[src/rtl/shift_ctrl_pkg.sv]
// Shared encodings for the shift command controller: command ops, FSM states, step direction.
package shift_ctrl_pkg;

    localparam logic [1:0] OP_NOP  = 2'b00;
    localparam logic [1:0] OP_LOAD = 2'b01;
    localparam logic [1:0] OP_SHL  = 2'b10;
    localparam logic [1:0] OP_SHR  = 2'b11;

    localparam logic [1:0] ST_IDLE  = 2'b00;
    localparam logic [1:0] ST_LOAD  = 2'b01;
    localparam logic [1:0] ST_SHIFT = 2'b10;
    localparam logic [1:0] ST_DONE  = 2'b11;

    typedef enum logic {
        DIR_LEFT  = 1'b0,
        DIR_RIGHT = 1'b1
    } dir_t;

endpackage

[src/rtl/shift_step.sv]
// Combinational single-bit shift/rotate step; WIDTH must be at least 2.
import shift_ctrl_pkg::*;

module shift_step #(
    parameter int WIDTH = 4
) (
    input  logic [WIDTH-1:0] value,
    input  dir_t             dir,
    input  logic             rotate,
    output logic [WIDTH-1:0] result
);

    // Left steps always zero-fill; rotate only affects the right direction.
    always_comb begin
        result = value;
        if (dir == DIR_LEFT) begin
            result = {value[WIDTH-2:0], 1'b0};
        end else begin
            result = {(rotate ? value[0] : 1'b0), value[WIDTH-1:1]};
        end
    end

endmodule

[src/rtl/shift_cmd_ctrl.sv]
// Command sequencer: LOAD/SHL/SHR executed one bit per clock with a one-cycle done pulse.
// Define SHIFT_CTRL_ROTATE_EN to turn op 11 into rotate-right instead of zero-fill shift-right.
import shift_ctrl_pkg::*;

module shift_cmd_ctrl #(
    parameter int WIDTH = 4,
    parameter int CNT_W = 2
) (
    input  logic             clk,
    input  logic             reset,
    input  logic             cmd_valid,
    output logic             cmd_ready,
    input  logic [1:0]       cmd_op,
    input  logic [CNT_W-1:0] cmd_amt,
    input  logic [WIDTH-1:0] cmd_data,
    output logic [WIDTH-1:0] q,
    output logic             busy,
    output logic             done,
    output logic             cmd_err
);

    logic [1:0]       state;
    logic [1:0]       op_r;
    logic [CNT_W-1:0] remaining;
    logic [WIDTH-1:0] data_r;
    logic [WIDTH-1:0] step_result;
    logic             accept;
    logic             rotate_en;

`ifdef SHIFT_CTRL_ROTATE_EN
    assign rotate_en = 1'b1;
`else
    assign rotate_en = 1'b0;
`endif

    assign cmd_ready = (state == ST_IDLE) && !reset;
    assign accept    = cmd_valid && cmd_ready;
    assign busy      = (state != ST_IDLE);
    assign done      = (state == ST_DONE);
    // Every 2-bit op is decoded, so no error can arise; the port stays for wider encodings.
    assign cmd_err   = 1'b0;

    shift_step #(.WIDTH(WIDTH)) u_step (
        .value  (q),
        .dir    ((op_r == OP_SHL) ? DIR_LEFT : DIR_RIGHT),
        .rotate (rotate_en),
        .result (step_result)
    );

    // NOTE: sequential state uses non-blocking assignments so every register samples pre-edge values.
    always_ff @(posedge clk) begin
        if (reset) begin
            state     <= ST_IDLE;
            q         <= '0;
            op_r      <= OP_NOP;
            remaining <= '0;
        end else begin
            case (state)
                ST_IDLE: begin
                    if (accept) begin
                        op_r      <= cmd_op;
                        remaining <= cmd_amt;
                        case (cmd_op)
                            OP_LOAD: state <= ST_LOAD;
                            OP_SHL, OP_SHR:
                                state <= (cmd_amt == '0) ? ST_DONE : ST_SHIFT;
                            default: state <= ST_DONE;
                        endcase
                    end
                end
                ST_LOAD: begin
                    q     <= data_r;
                    state <= ST_DONE;
                end
                ST_SHIFT: begin
                    q         <= step_result;
                    remaining <= remaining - 1'b1;
                    if (remaining == CNT_W'(1)) begin
                        state <= ST_DONE;
                    end
                end
                default: state <= ST_IDLE;
            endcase
        end
    end

    // NOTE: load data is only read after a capture, so this register needs no reset.
    always_ff @(posedge clk) begin
        if (accept) begin
            data_r <= cmd_data;
        end
    end

endmodule
[config.mk]
export PLATFORM = asap7
export DESIGN_NAME = shift_cmd_ctrl
export DESIGN_NICKNAME = d
export VERILOG_FILES = /design/src/rtl/shift_ctrl_pkg.sv /design/src/rtl/shift_step.sv /design/src/rtl/shift_cmd_ctrl.sv
export SDC_FILE = /design/constraint.sdc
export NUM_CORES = 1
export LEC_CHECK = 0
export BUFFER_PORTS_ARGS = -buffer_cell BUFx2_ASAP7_75t_R
export CAP_MARGIN = 5
export CORE_MARGIN = 0.5
export CORE_UTILIZATION = 25
export CORNER = BC
export DETAILED_ROUTE_END_ITERATION = 16
export PLACE_DENSITY = 0.52
export SETUP_SLACK_MARGIN = 50.0
export SYNTH_ARGS = -nofsm -noshare
export SYNTH_HDL_FRONTEND = slang
export SYNTH_HIERARCHICAL = 1
export SYNTH_MINIMUM_KEEP_SIZE = 0
export SYNTH_SLANG_ARGS = --single-unit
[constraint.sdc]
# times in ps, capacitances in fF
create_clock -name clk -period 330 [get_ports clk]
set_input_delay 99 -clock clk [delete_from_list [all_inputs] [get_ports clk]]
set_output_delay 99 -clock clk [all_outputs]
set_load 1 [all_outputs]
* Word-level counts from Yosys, hierarchy flattened
Cells that the tools add are included.
** Word-level totals
- Input port bits :: 11
- Output and inout bits :: 8
- Word-level logic and storage cells :: 37
- Flip-flop bits (word level) :: 14
** Cells by class
- Muxes and demuxes :: 9
- Add/sub/neg operators :: 1
- Reductions and logical operators :: 12
- Eq/ne operators :: 10
** Operators by type and width (number)
- 2-bit equality test, second input constant :: 5
- 2-bit one-hot mux with 2 select lines :: 2
- 4-bit one-hot mux with 2 select lines :: 1
- 2-bit by 1-bit equality test with 1-bit output, second input constant :: 3
- 2-bit 2-to-1 mux :: 3
- 2-bit one-hot mux with 3 select lines :: 1
- 2-bit AND reduction :: 3
- 2-bit nonzero test :: 3
- 2-bit logical NOT :: 2
- 4-bit 2-to-1 mux :: 1
- 2-bit inequality test, second input constant :: 2
- 1-bit logical AND :: 2
- 2-bit OR reduction :: 1
- 2-bit by 1-bit subtractor with 2-bit output, second input constant :: 1
- 1-bit logical NOT :: 1
- 1-bit 2-to-1 mux :: 1

* Depth between registers and ports, before layout
Gate-level depths: netlist of the first run.
- Word-level depth :: 5
- Mapped depth :: 7
- Mapped depth without buffers :: 7

* Hierarchy
The synthesis of the first run kept the hierarchy.
** Modules (own cells, without submodules)
- shift_cmd_ctrl :: instances 1, sequential area each 4.082 um2, area each 10.833 um2, cells each 90
- shift_step :: instances 1, sequential area each 0.000 um2, area each 0.700 um2, cells each 8

* Least setup slack after synthesis of the first run
OpenSTA, ideal clock, no wires.
- Path kind :: input -> output
- Start point :: in reset
- End point :: out cmd_ready
- Path slack :: 90.0 ps
- Stages on the path :: 3
- Data required time :: 231.0 ps
- Data arrival time :: 141.0 ps
- Path buffers :: 1
- Cells stage by stage :: INVx1 -> BUFx2 -> AND2x2
** Between the ends
- Cells in the longest elaborated chain, start to end :: 2
** RTL lines
- from (decl) :: line shift_cmd_ctrl.sv:10 : input logic reset,
- 1-bit logical NOT :: line shift_cmd_ctrl.sv:36 : assign cmd_ready = (state == ST_IDLE) && !reset;
- 1-bit logical AND :: line shift_cmd_ctrl.sv:36
- to (decl) :: line shift_cmd_ctrl.sv:12 : output logic cmd_ready,
No other way between the ends.

* Final worst setup path of the first run
Same ends and word-level chain as after synthesis.

==> results of run 1 <==
## final cells by class
class	instances	area (um^2)
Multi-Input combinational cell	61	6.14
Inverter	17	0.758
Sequential cell	14	4.08
Fill cell	238	31.6
Tap cell	50	1.46
Timing Repair Buffer	17	1.24
Clock buffer	3	0.219
Tie cell	2	0.0875
## state kept, by name, indices dropped and copies added, names as in the netlist
signal     flops
data_r         4
op_r           2
q              4
remaining      2
state          2
## where the power goes
group	switching (mW)	internal (mW)	total, mW	leakage, nW
sequential	0.00945	0.0778	0.0872	2.25
combinational	0.0204	0.0290	0.0494	6.05
clock	0.0202	0.0124	0.0326	0.130
total	0.0500	0.119	0.169	8.43
## worst max path at each step
stage	to	slack, ps	depth (start not counted)
floorplan	cmd_ready	90	3
global placement	cmd_ready	61	4
CTS	cmd_ready	60	4
detailed placement	cmd_ready	60	4
finish	cmd_ready	59	4
global route	cmd_ready	56	4
## routing by layer
layer / vias to the layer above / GRT usage / part of all wire
M7: - / 0 / 0
M6: 0 / 0 / 0
M5: 0 / 0.0104 / 0.015
M4: 12 / 0.0149 / 0.041
M3: 31 / 0.0870 / 0.49
M2: 430 / 0.108 / 0.45
M1: 348 / - / -
## cell usage in the layout, fill, tap and decap left out
master                instances
AND2x2_ASAP7_75t_R           10
AO22x1_ASAP7_75t_R            2
INVx2_ASAP7_75t_R             1
AO21x2_ASAP7_75t_R            7
AND3x1_ASAP7_75t_R            2
DFFHQNx1_ASAP7_75t_R         14
OA211x2_ASAP7_75t_R           7
BUFx2_ASAP7_75t_R            20
AND2x4_ASAP7_75t_R            1
NAND2x1_ASAP7_75t_R           4
TIELOx1_ASAP7_75t_R           2
INVx1_ASAP7_75t_R            16
AO21x1_ASAP7_75t_R            3
OR3x1_ASAP7_75t_R             1
OA21x2_ASAP7_75t_R           10
XOR2x2_ASAP7_75t_R            2
AO32x1_ASAP7_75t_R            2
NOR2x1_ASAP7_75t_R           10
## cells by family after synthesis
kind of cell / after synthesis / synth area share
other: 1 / 0.00379
DFF: 14 / 0.354
AOI/OAI and AO/OA: 31 / 0.287
xor gates and xnor gates: 2 / 0.0278
buffers and inverters: 22 / 0.110
and+or+nand+nor: 28 / 0.217
## critical path: stages
cell	delay (ps)
BUFx2_ASAP7_75t_R	12
INVx1_ASAP7_75t_R	22
AND2x2_ASAP7_75t_R	24
BUFx2_ASAP7_75t_R	13
## metrics by stage
step,cells,util
finish,164,0.307
global route,164,0.307
CTS,164,0.307
detailed placement,161,0.302
global placement,161,0.302
floorplan,99,-
==> run summary, run 1 <==
The proportion of register bits with asynchronous set or reset after synthesis is 0. The worst setup path is captured at a primary output. The number of antenna diodes in the final layout is 0. In the routed layout, each cell is associated on average with a via count of 5.01.

With fillers left out, the area of the finished cells amounts to 14.0 um^2. Setup repair after global routing left no endpoint under its margin. The run gives 0.354 as the register area share after synthesis. For the final antenna-violating net count, the log shows 0. For the overall power of the completed layout, the log shows 169 uW. The max-slew violation count came out at 0. The worst register-to-register path begins at state[1]$_SDFFE_PP0P_. For this run, the leading register cell type out of synthesis is DFFHQNx1_ASAP7_75t_R. The tools report the number of sinks driven by the clock tree as 14. Clock tree synthesis selected as its root buffer the cell BUFx2_ASAP7_75t_R. The first global-routing pass estimated 340 um of wire. The worst register-to-register path has a depth of 4. The logs give 3 for the clock buffer count from CTS and 98 for the gate count of the mapped netlist. In the final design database the tool counted 127 nets. The share of final-layout standard cells stronger than drive strength 1 was 0.509. Relative to the synthesized area, the layout overhead comes to 21.2%. The maximum number of pins on one net before global-route repair was 14. The ratio of total power to cell area works out to 12100 nW/um^2. The logs give 2.01 ps for the worst clock skew on the final layout and 31 ps for the clock latency on the worst-skew pair.

Routability-driven placement finished with a final weighted congestion of 0.479. The initial core utilization is 0.253, and the number of setup violations in the final report is 0. DFFHQNx1_ASAP7_75t_R takes more of the synthesized area than any other cell.

The setup path with the least slack is of type in2out. H-tree depth: 1. The reg-to-reg endpoint was data_r[1]$_DFFE_PP_. Counting flops and latches in the post-synthesis netlist gives 14.

For the total via count in the routed design, the log shows 821. The combined area of all synthesized cells was 11.5 um^2. The tools report the sum of routed wire length over all layers as 197 um.

STA classifies the critical path startpoint as a primary input. The run gives 172 ps as the arrival time of the worst setup path. Timing analysis after detailed placement gives a worst setup slack of 60.2 ps.

Across all register-to-register paths, the minimum setup slack is 154 ps. Of all nets on the critical path, the largest fanout is 11. The start point of the worst min-delay path is data_r[2]$_DFFE_PP_. The run gives 804 as the number of global-route vias before repair. The count of boundary I/O pins is 19, and the horizontal extent of the die is 7.79 um. Static timing analysis puts the maximum clock frequency at 3.69 GHz. The tightest hold path in the finished design has a slack of 51.5 ps. The maximum count of clock buffers along a single path came out at 2. Tracing the worst setup path back leads to its startpoint at reset. The routed design uses 96 um of M3 wire. The netlist uses 19 different library cells.

The run gives 0 as the number of max-cap violations. Wire segments on M4 add up to 8 um in the final route. In this run the static leakage power is 8.43 nW.

Data on the critical path is required at its endpoint by 231 ps. The tools report the overall overflow remaining after global route as 0. TritonCTS built the clock tree.

In this run, post-CTS hold repair placed 0 buffers. The flow ran to the end, and the final reports show no timing, DRC or antenna violations. The worst path meets setup with 59.3 ps of slack. After clock tree synthesis, the repair step resized 0 gates. The cell depth of the worst hold path was 2; the all-layer global routing usage was 0.0454. Averaged over all synthesized cells, the footprint is 0.118 um^2. Dividing the detail-routed wire length by the instance count gives 1.20 um.

The tools report the number of buffers inserted by post-CTS setup repair as 0. The placed instances occupy a cell area of 13.8 um^2. After clock tree synthesis, the clock-pin slew on the worst setup and hold paths is 18 ps. The run gives 89 um as the detailed-routing wirelength on M2. The length of the first detailed-routing pass in iterations is 3. Yosys printed 33 warnings. In the post-synthesis netlist, the cell with the most instances is INVx1_ASAP7_75t_R.

The count of final hold-check violations was 0. For the pin with the worst max-slew slack, the measured transition is 81.1 ps. Total negative slack: 0 ps.

The highest ir drop seen on vdd was 1.87 mV. In this run the standard cell core region covers 45.6 um^2. In the synthesized netlist, the cells that appear most often are INVx1_ASAP7_75t_R, DFFHQNx1_ASAP7_75t_R, AND2x2_ASAP7_75t_R, NOR2x1_ASAP7_75t_R, OA21x2_ASAP7_75t_R. The floorplan has 25 rows. The number of design rule violations left after detail routing is 0. Buffers placed on the I/O ports in this run total 17. The detailed placer's ending HPWL was 156 um.

The count of routing violations after the opening detailed-route iteration is 29, and the die outline area is 60.7 um^2. The top cell type's share of synthesized area was 0.354. The post-route fraction of the period consumed by the critical path came out at 0.820. Clock period minus final worst setup slack: 271 ps. For the tightest slew margin relative to the limit, the log shows 0.747. Ranked by total cell area, the synthesized netlist is headed by DFFHQNx1_ASAP7_75t_R, OA21x2_ASAP7_75t_R, AND2x2_ASAP7_75t_R, NOR2x1_ASAP7_75t_R, OA211x2_ASAP7_75t_R.

The worst hold path terminates at data_r[2]$_DFFE_PP_. Die height: 7.79 um. The worst min-delay path category is reg2reg.
No activity file was read; power rests on OpenSTA's default activity.
==> inputs of run 2 (changes only) <==
- clock period: 330 -> 260 ps (I/O delays scaled with it)
==> run summary, run 2 (synthesized netlist as in run 1, its figures left out) <==
Count of final hold-check violations: 0. The finished cells cover 14.5 um^2. The core region is 45.6 um^2.

The clock period minus final worst setup slack is 204 ps. Summed over all nets, the half-perimeter wirelength after detailed placement is 151 um. The worst hold-check slack is 51.4 ps, and the standby leakage power is 9.05 nW. Pin placement for this block handled 19 I/O pins. The run finished with clean final reports. The fmax came out at 4.91 GHz. The combinational share of power came out at 0.302. The logs give 0.810 for the tightest slew margin relative to the limit and 0.319 for the end-of-flow core utilization. The tools report the reg-to-reg endpoint as q[2]$_SDFFE_PP0P_.

The final route contains 829 vias. The slowest stage of the critical path is the AND2x2_ASAP7_75t_R cell. At the pin with the least slew margin, the transition time is 60.9 ps.

Once placement finished, the instance area stood at 13.9 um^2. Across all setup checks in the final design, the least slack found is 56.3 ps. Compared with the post-synthesis result, the final layout area differs by 25.9%.

The worst register-to-register path begins at state[0]$_SDFFE_PP0P_. The switching fraction of total power works out to 0.289. In the layout the commonest cells are BUFx2_ASAP7_75t_R, INVx1_ASAP7_75t_R, DFFHQNx1_ASAP7_75t_R. The logs give 0.468 for the sequential share of power and 0 for the max-slew violation count. Leaving out fill and tap cells, the most frequent cell in the layout is BUFx2_ASAP7_75t_R. The logs give 0.253 for the initial core utilization and 25 for the number of rows in the core area. The overall power of the completed layout is 230 uW. The first global-routing pass estimated 334 um of wire. The tools report the termination of the worst setup path as cmd_ready. STA classifies the critical path endpoint as a primary output. The logs give 163 for the number of instances in the placed design and 56.3 ps for the placement-stage worst setup slack. The tool flagged a number of max-cap violations equal to 0. The finished layout holds 169 standard cells, fillers aside. The highest ir drop seen on vdd is 2.25 mV, and the overall overflow remaining after global route is 0. No sink is reached through more buffers than the 2 on the longest clock path. The most critical setup path has its startpoint at reset. The largest registers in the layout are data_r (4), q (4). The length of the first detailed-routing pass in iterations was 3; the final antenna-violating net count was 0. Number of design rule violations left after detail routing: 0. The worst hold path belongs to the class reg2reg. For the H-tree depth, the log shows 1. After the last flow step, the layout net total stands at 131. After detailed routing, the total wire length is 192 um. In this run the power density over the cells is 15800 nW/um^2. The count of routing violations after the opening detailed-route iteration was 19; the die outline area was 60.7 um^2.

The all-layer global routing usage was 0.0443. The worst setup path is launched from a primary input. TritonCTS built the clock tree.

The internal portion of the total power is 163 uW. Clock tree synthesis found a total of 14 sinks. The run gives 66.3 uW as the switching power of the nets.

Dividing the detail-routed via count by the number of cells gives 4.91. Setup slack on the worst reg-to-reg path comes out at 108 ps. The start-to-end type of the worst setup path was in2out. The cell repeated most along the worst path was BUFx2_ASAP7_75t_R. The number of global-route vias before repair is 883. The tools report the buffer cell driving the clock tree root as BUFx2_ASAP7_75t_R. The later pin in the worst-skew pair is clocked with a latency of 32 ps.

Setup repair after global routing left no endpoint under its margin. The horizontal extent of the die is 7.79 um. The clock-pin slew on the worst setup and hold paths was 19 ps; the wire length per cell after detailed routing was 1.14 um. The worst register-to-register path has a depth of 6. The die is 7.79 um tall. The clock share of power was 0.230; the worst clock skew on the final layout was 2.26 ps. The maximum fanout along the worst path came out at 2. The largest single stage delay on the critical path is 14 ps. Entering global routing, the biggest net connects 13 pins.

Summed over all failing endpoints, the final setup total negative slack is 0 ps. After filler insertion, the fill cell instance count of the layout stands at 250. The share of final-layout standard cells stronger than drive strength 1 is 0.538, and the required time of the worst setup path is 182 ps. Traced cell by cell, the critical path runs through BUFx2 > INVx1 > AND2x2 > BUFx2. The repair_antennas step left the layout with diodes totalling 0. Data arrives at the worst endpoint at 126 ps. For the clock buffer count from CTS, the log shows 3. The congestion estimate from routability-driven global placement came to 0.479. The number of setup violations in the final report is 0, and the post-route fraction of the period consumed by the critical path is 0.784. The count of buffers from port buffering is 17.
## run 2: critical path, delay by kind of cell
| family | cells | cell delay [ps] |
|---|---|---|
| buf+inv | 3 | 33 |
| simple gates | 1 | 14 |
## run 2: area by class of cell
type,instances,area [um^2],area share
flip-flops and latches,14,4.10,0.282
multi-input cells,61,6.14,0.423
repair buffers,21,1.65,0.113
well taps,50,1.46,0.100
inverters,17,0.758,0.0522
clock buffers,4,0.335,0.0231
tie cells,2,0.0875,0.00602
## run 2: timing repair
item	in CTS	in global routing
hold buffers	0	0
pin swaps	0	0
setup buffers	2	0
endpoints found under the setup margin	3	1
gates resized for setup	1	2
hold endpoints to repair	0	0
## run 2: layer usage
layer | track usage | vias up | wire length (um)
M1 | - | 357 | -
M3 | 0.0870 | 34 | 87
M2 | 0.0976 | 423 | 89
M5 | 0.0163 | 0 | 6
M6 | 0 | 0 | 0
M4 | 0.0142 | 15 | 8
M7 | 0 | - | 0
## run 2: power groups by stage
| stage | clock, mW | combinational (mW) | sequential (mW) |
|---|---|---|---|
| 6_report | 0.0528 | 0.0694 | 0.107 |
| 5_1_grt | 0.0568 | 0.0726 | 0.108 |
| 3_5_place_dp | 0 | 0.0662 | 0.111 |
| 3_3_place_gp | 0 | 0.0659 | 0.111 |
| 2_1_floorplan | 0 | 0.0575 | 0.110 |
| 4_1_cts | 0.0545 | 0.0691 | 0.107 |
## run 2: worst min-delay path by stage
stage	start	endpoint	slack, ps	cells past startpoint
detailed placement	data_r[2]$_DFFE_PP_	data_r[2]$_DFFE_PP_	51	2
global placement	data_r[2]$_DFFE_PP_	data_r[2]$_DFFE_PP_	52	2
finish	data_r[2]$_DFFE_PP_	data_r[2]$_DFFE_PP_	51	2
global route	data_r[2]$_DFFE_PP_	data_r[2]$_DFFE_PP_	53	2
floorplan	data_r[1]$_DFFE_PP_	data_r[1]$_DFFE_PP_	49	2
CTS	data_r[2]$_DFFE_PP_	data_r[2]$_DFFE_PP_	52	2
==> inputs of run 3 (changes only) <==
- PLACE_DENSITY: 0.52 -> 0.54
- clock period: 260 -> 166 ps (I/O delays scaled with it)
==> run summary, run 3 (synthesized netlist as in run 1, its figures left out) <==
The worst setup path is captured at a primary output. For the sequential share of power, the log shows 0.432. The startpoint identified for the worst hold timing path is cmd_op[0]. The worst register-to-register path ends at state[0]$_SDFFE_PP0P_.

The routed length on M4 was 11 um. The clock buffer count from CTS is 3. The share of final-layout standard cells stronger than drive strength 1 works out to 0.644. The detailed router put a total of 94 um of wire on M2.

Number of global-route vias before repair: 830. The horizontal extent of the die came out at 7.79 um. Of all nets on the critical path, the largest fanout is 4. The count of routing violations after the opening detailed-route iteration is 22, and the count of buffers from port buffering is 17. The region available for standard cell placement spans 45.6 um^2.

The worst min-delay path category was in2reg. The clock-pin slew on the worst setup and hold paths was 19 ps; the via-per-instance ratio was 4.90. Setup violations remaining at the end of the flow were counted as 3. For the pin with the worst max-slew slack, the measured transition is 33.3 ps.

Overall power consumption after layout is estimated at 391 uW. The sum of routed wire length over all layers was 219 um. The number of max-cap violations was 0. The tree is rooted in a BUFx2_ASAP7_75t_R. The end-of-flow core utilization came out at 0.361. The die outline area is 60.7 um^2.

TritonCTS built the clock tree. No sink is reached through more buffers than the 2 on the longest clock path. The logs give 0.484 for the routability congestion estimate and 19 for the count of boundary I/O pins.

For the detailed placer's ending HPWL, the log shows 157 um. The count of final hold-check violations was 0; the clock share of power was 0.211. The flow ran to the end, but the final reports show violations. Row generation in the floorplan step produced 25 rows. 0 antenna diodes ended up in the layout. The run gives 0.896 as the tightest slew margin relative to the limit. For the highest ir drop seen on vdd, the log shows 4.53 mV.

The final antenna-violating net count was 0; the number of cells on the worst reg-to-reg path was 6. Required time of the worst setup path: 116 ps. The wire length per cell after detailed routing is 1.20 um.

The worst hold-check slack came out at 29.8 ps. The run gives 277 uW as the internal cell power. The number of design rule violations left after detail routing was 0.

The start-to-end type of the worst setup path is reg2out. At the worst endpoint, the arrival time is 126 ps. The logs give 182 for the number of cells in the finished layout apart from fillers and 891 for the total via count in the routed design. Subtracting the final worst setup slack from the clock period gives 176 ps. The standby leakage power came out at 11.4 nW. The initial core utilization was 0.253. For the final database, setup skew stands at 1.95 ps. The area growth from synthesis to final layout was 42.7%. Register-to-register setup slack: 15 ps. Static timing analysis puts the maximum clock frequency at 5.69 GHz.

The most common cell after layout, fill and taps aside is BUFx3_ASAP7_75t_R. The run gives 14 as the number of sinks driven by the clock tree. The top cell types in the final layout, fill and taps aside, are BUFx3_ASAP7_75t_R, BUFx2_ASAP7_75t_R, DFFHQNx1_ASAP7_75t_R. Number of instances in the placed design: 165.

The sum of M3 wire segment lengths after detailed routing is 105 um. Setup repair after global routing could not meet its margin everywhere. Entering global routing, the biggest net connects 10 pins. Startpoint of the worst-slack reg-to-reg timing path: state[1]$_SDFFE_PP0P_. The checks that failed: setup timing. The switching fraction of total power works out to 0.291.

The run gives 1 as the H-tree depth. For the number of nets in the final layout, the log shows 144. The die height works out to 7.79 um.

The largest registers in the layout are data_r (4), q (4). For the overall overflow remaining after global route, the log shows 0. The max-slew violation count was 0; the cell depth of the worst hold path was 2. The clock latency on the worst-skew pair came out at 32 ps. The first global-routing pass estimated 357 um of wire. In this run the power spent charging and discharging nets is 114 uW.

Fill cells in the final layout number 250. All-layer global routing usage: 0.0488. Type of element launching the critical path: a flop. In this run the power density over the cells is 23800 nW/um^2.

The length of the first detailed-routing pass in iterations is 2. The combinational share of power came out at 0.357. The post-route fraction of the period consumed by the critical path is 1.06. The smallest setup slack after layout is -9.73 ps. The worst hold endpoint was op_r[0]$_SDFFE_PP0P_.
-- run 3: cell count changes in the layout (fill, tap and decap cells not counted), moves of 2 or more --
| cell | delta |
|---|---|
| AND2x2_ASAP7_75t_R | -3 |
| BUFx6f_ASAP7_75t_R | +3 |
| BUFx2_ASAP7_75t_R | -6 |
| AO22x2_ASAP7_75t_R | +2 |
| BUFx3_ASAP7_75t_R | +14 |
| AND2x4_ASAP7_75t_R | +3 |
| INVx1_ASAP7_75t_R | -4 |
| INVx2_ASAP7_75t_R | +2 |
| AO22x1_ASAP7_75t_R | -2 |
-- run 3: what timing repair did --
action,CTS,global route
endpoints found under the setup margin,20,20
hold endpoints to repair,0,0
setup buffers,8,4
resized for setup,19,6
hold buffers,0,0
pin swaps,1,6
cloned,1,0
-- run 3: routing by layer --
metal  share of wire  track usage  vias up
M1                 -            -      385
M5             0.032       0.0193        0
M4             0.050       0.0205       16
M6                 0            0        0
M7                 0            0        -
M3              0.48       0.0941       43
M2              0.43        0.104      447
-- run 3: through the flow --
stage	TNS, ps	setup slack (ps)	cell area, um^2
6_report	-21.8	-9.73	16.5
5_1_grt	-35.5	-14.2	16.5
4_1_cts	-29.2	-10.7	15.9
3_5_place_dp	0	8.85	14.3
3_3_place_gp	0	12.3	14.3
2_1_floorplan	0	28.2	11.8
-- run 3: final cells by class --
cell class	instances	area (um^2)	area share
Multi-Input combinational cell	62	6.62	0.402
Sequential cell	14	4.10	0.249
Timing Repair Buffer	33	2.99	0.182
Tap cell	50	1.46	0.0886
Inverter	17	0.875	0.0531
Clock buffer	4	0.335	0.0204
Tie cell	2	0.0875	0.00531
-- run 3: worst max path at each step --
stage                               start                  end  slack, ps  cells after the start
CTS                 state[1]$_SDFFE_PP0P_            cmd_ready        -11                      3
finish              state[1]$_SDFFE_PP0P_            cmd_ready        -10                      3
floorplan                           reset            cmd_ready         28                      3
global route        state[1]$_SDFFE_PP0P_            cmd_ready        -14                      3
global placement                    reset  data_r[1]$_DFFE_PP_         12                      5
detailed placement                  reset  data_r[1]$_DFFE_PP_          9                      5
-- run 3: worst max-delay path: stages, from the launching register on --
cell and delay, ps:
DFFHQNx2_ASAP7_75t_R 49, AND2x4_ASAP7_75t_R 20, AND2x4_ASAP7_75t_R 14, BUFx6f_ASAP7_75t_R 11
-- run 3: power by group through the flow --
stage	logic, mW	registers (mW)	clock network (mW)
detailed placement	0.111	0.174	0
finish	0.140	0.169	0.0825
global route	0.145	0.170	0.0894
global placement	0.110	0.174	0
floorplan	0.0940	0.173	0
CTS	0.130	0.169	0.0840
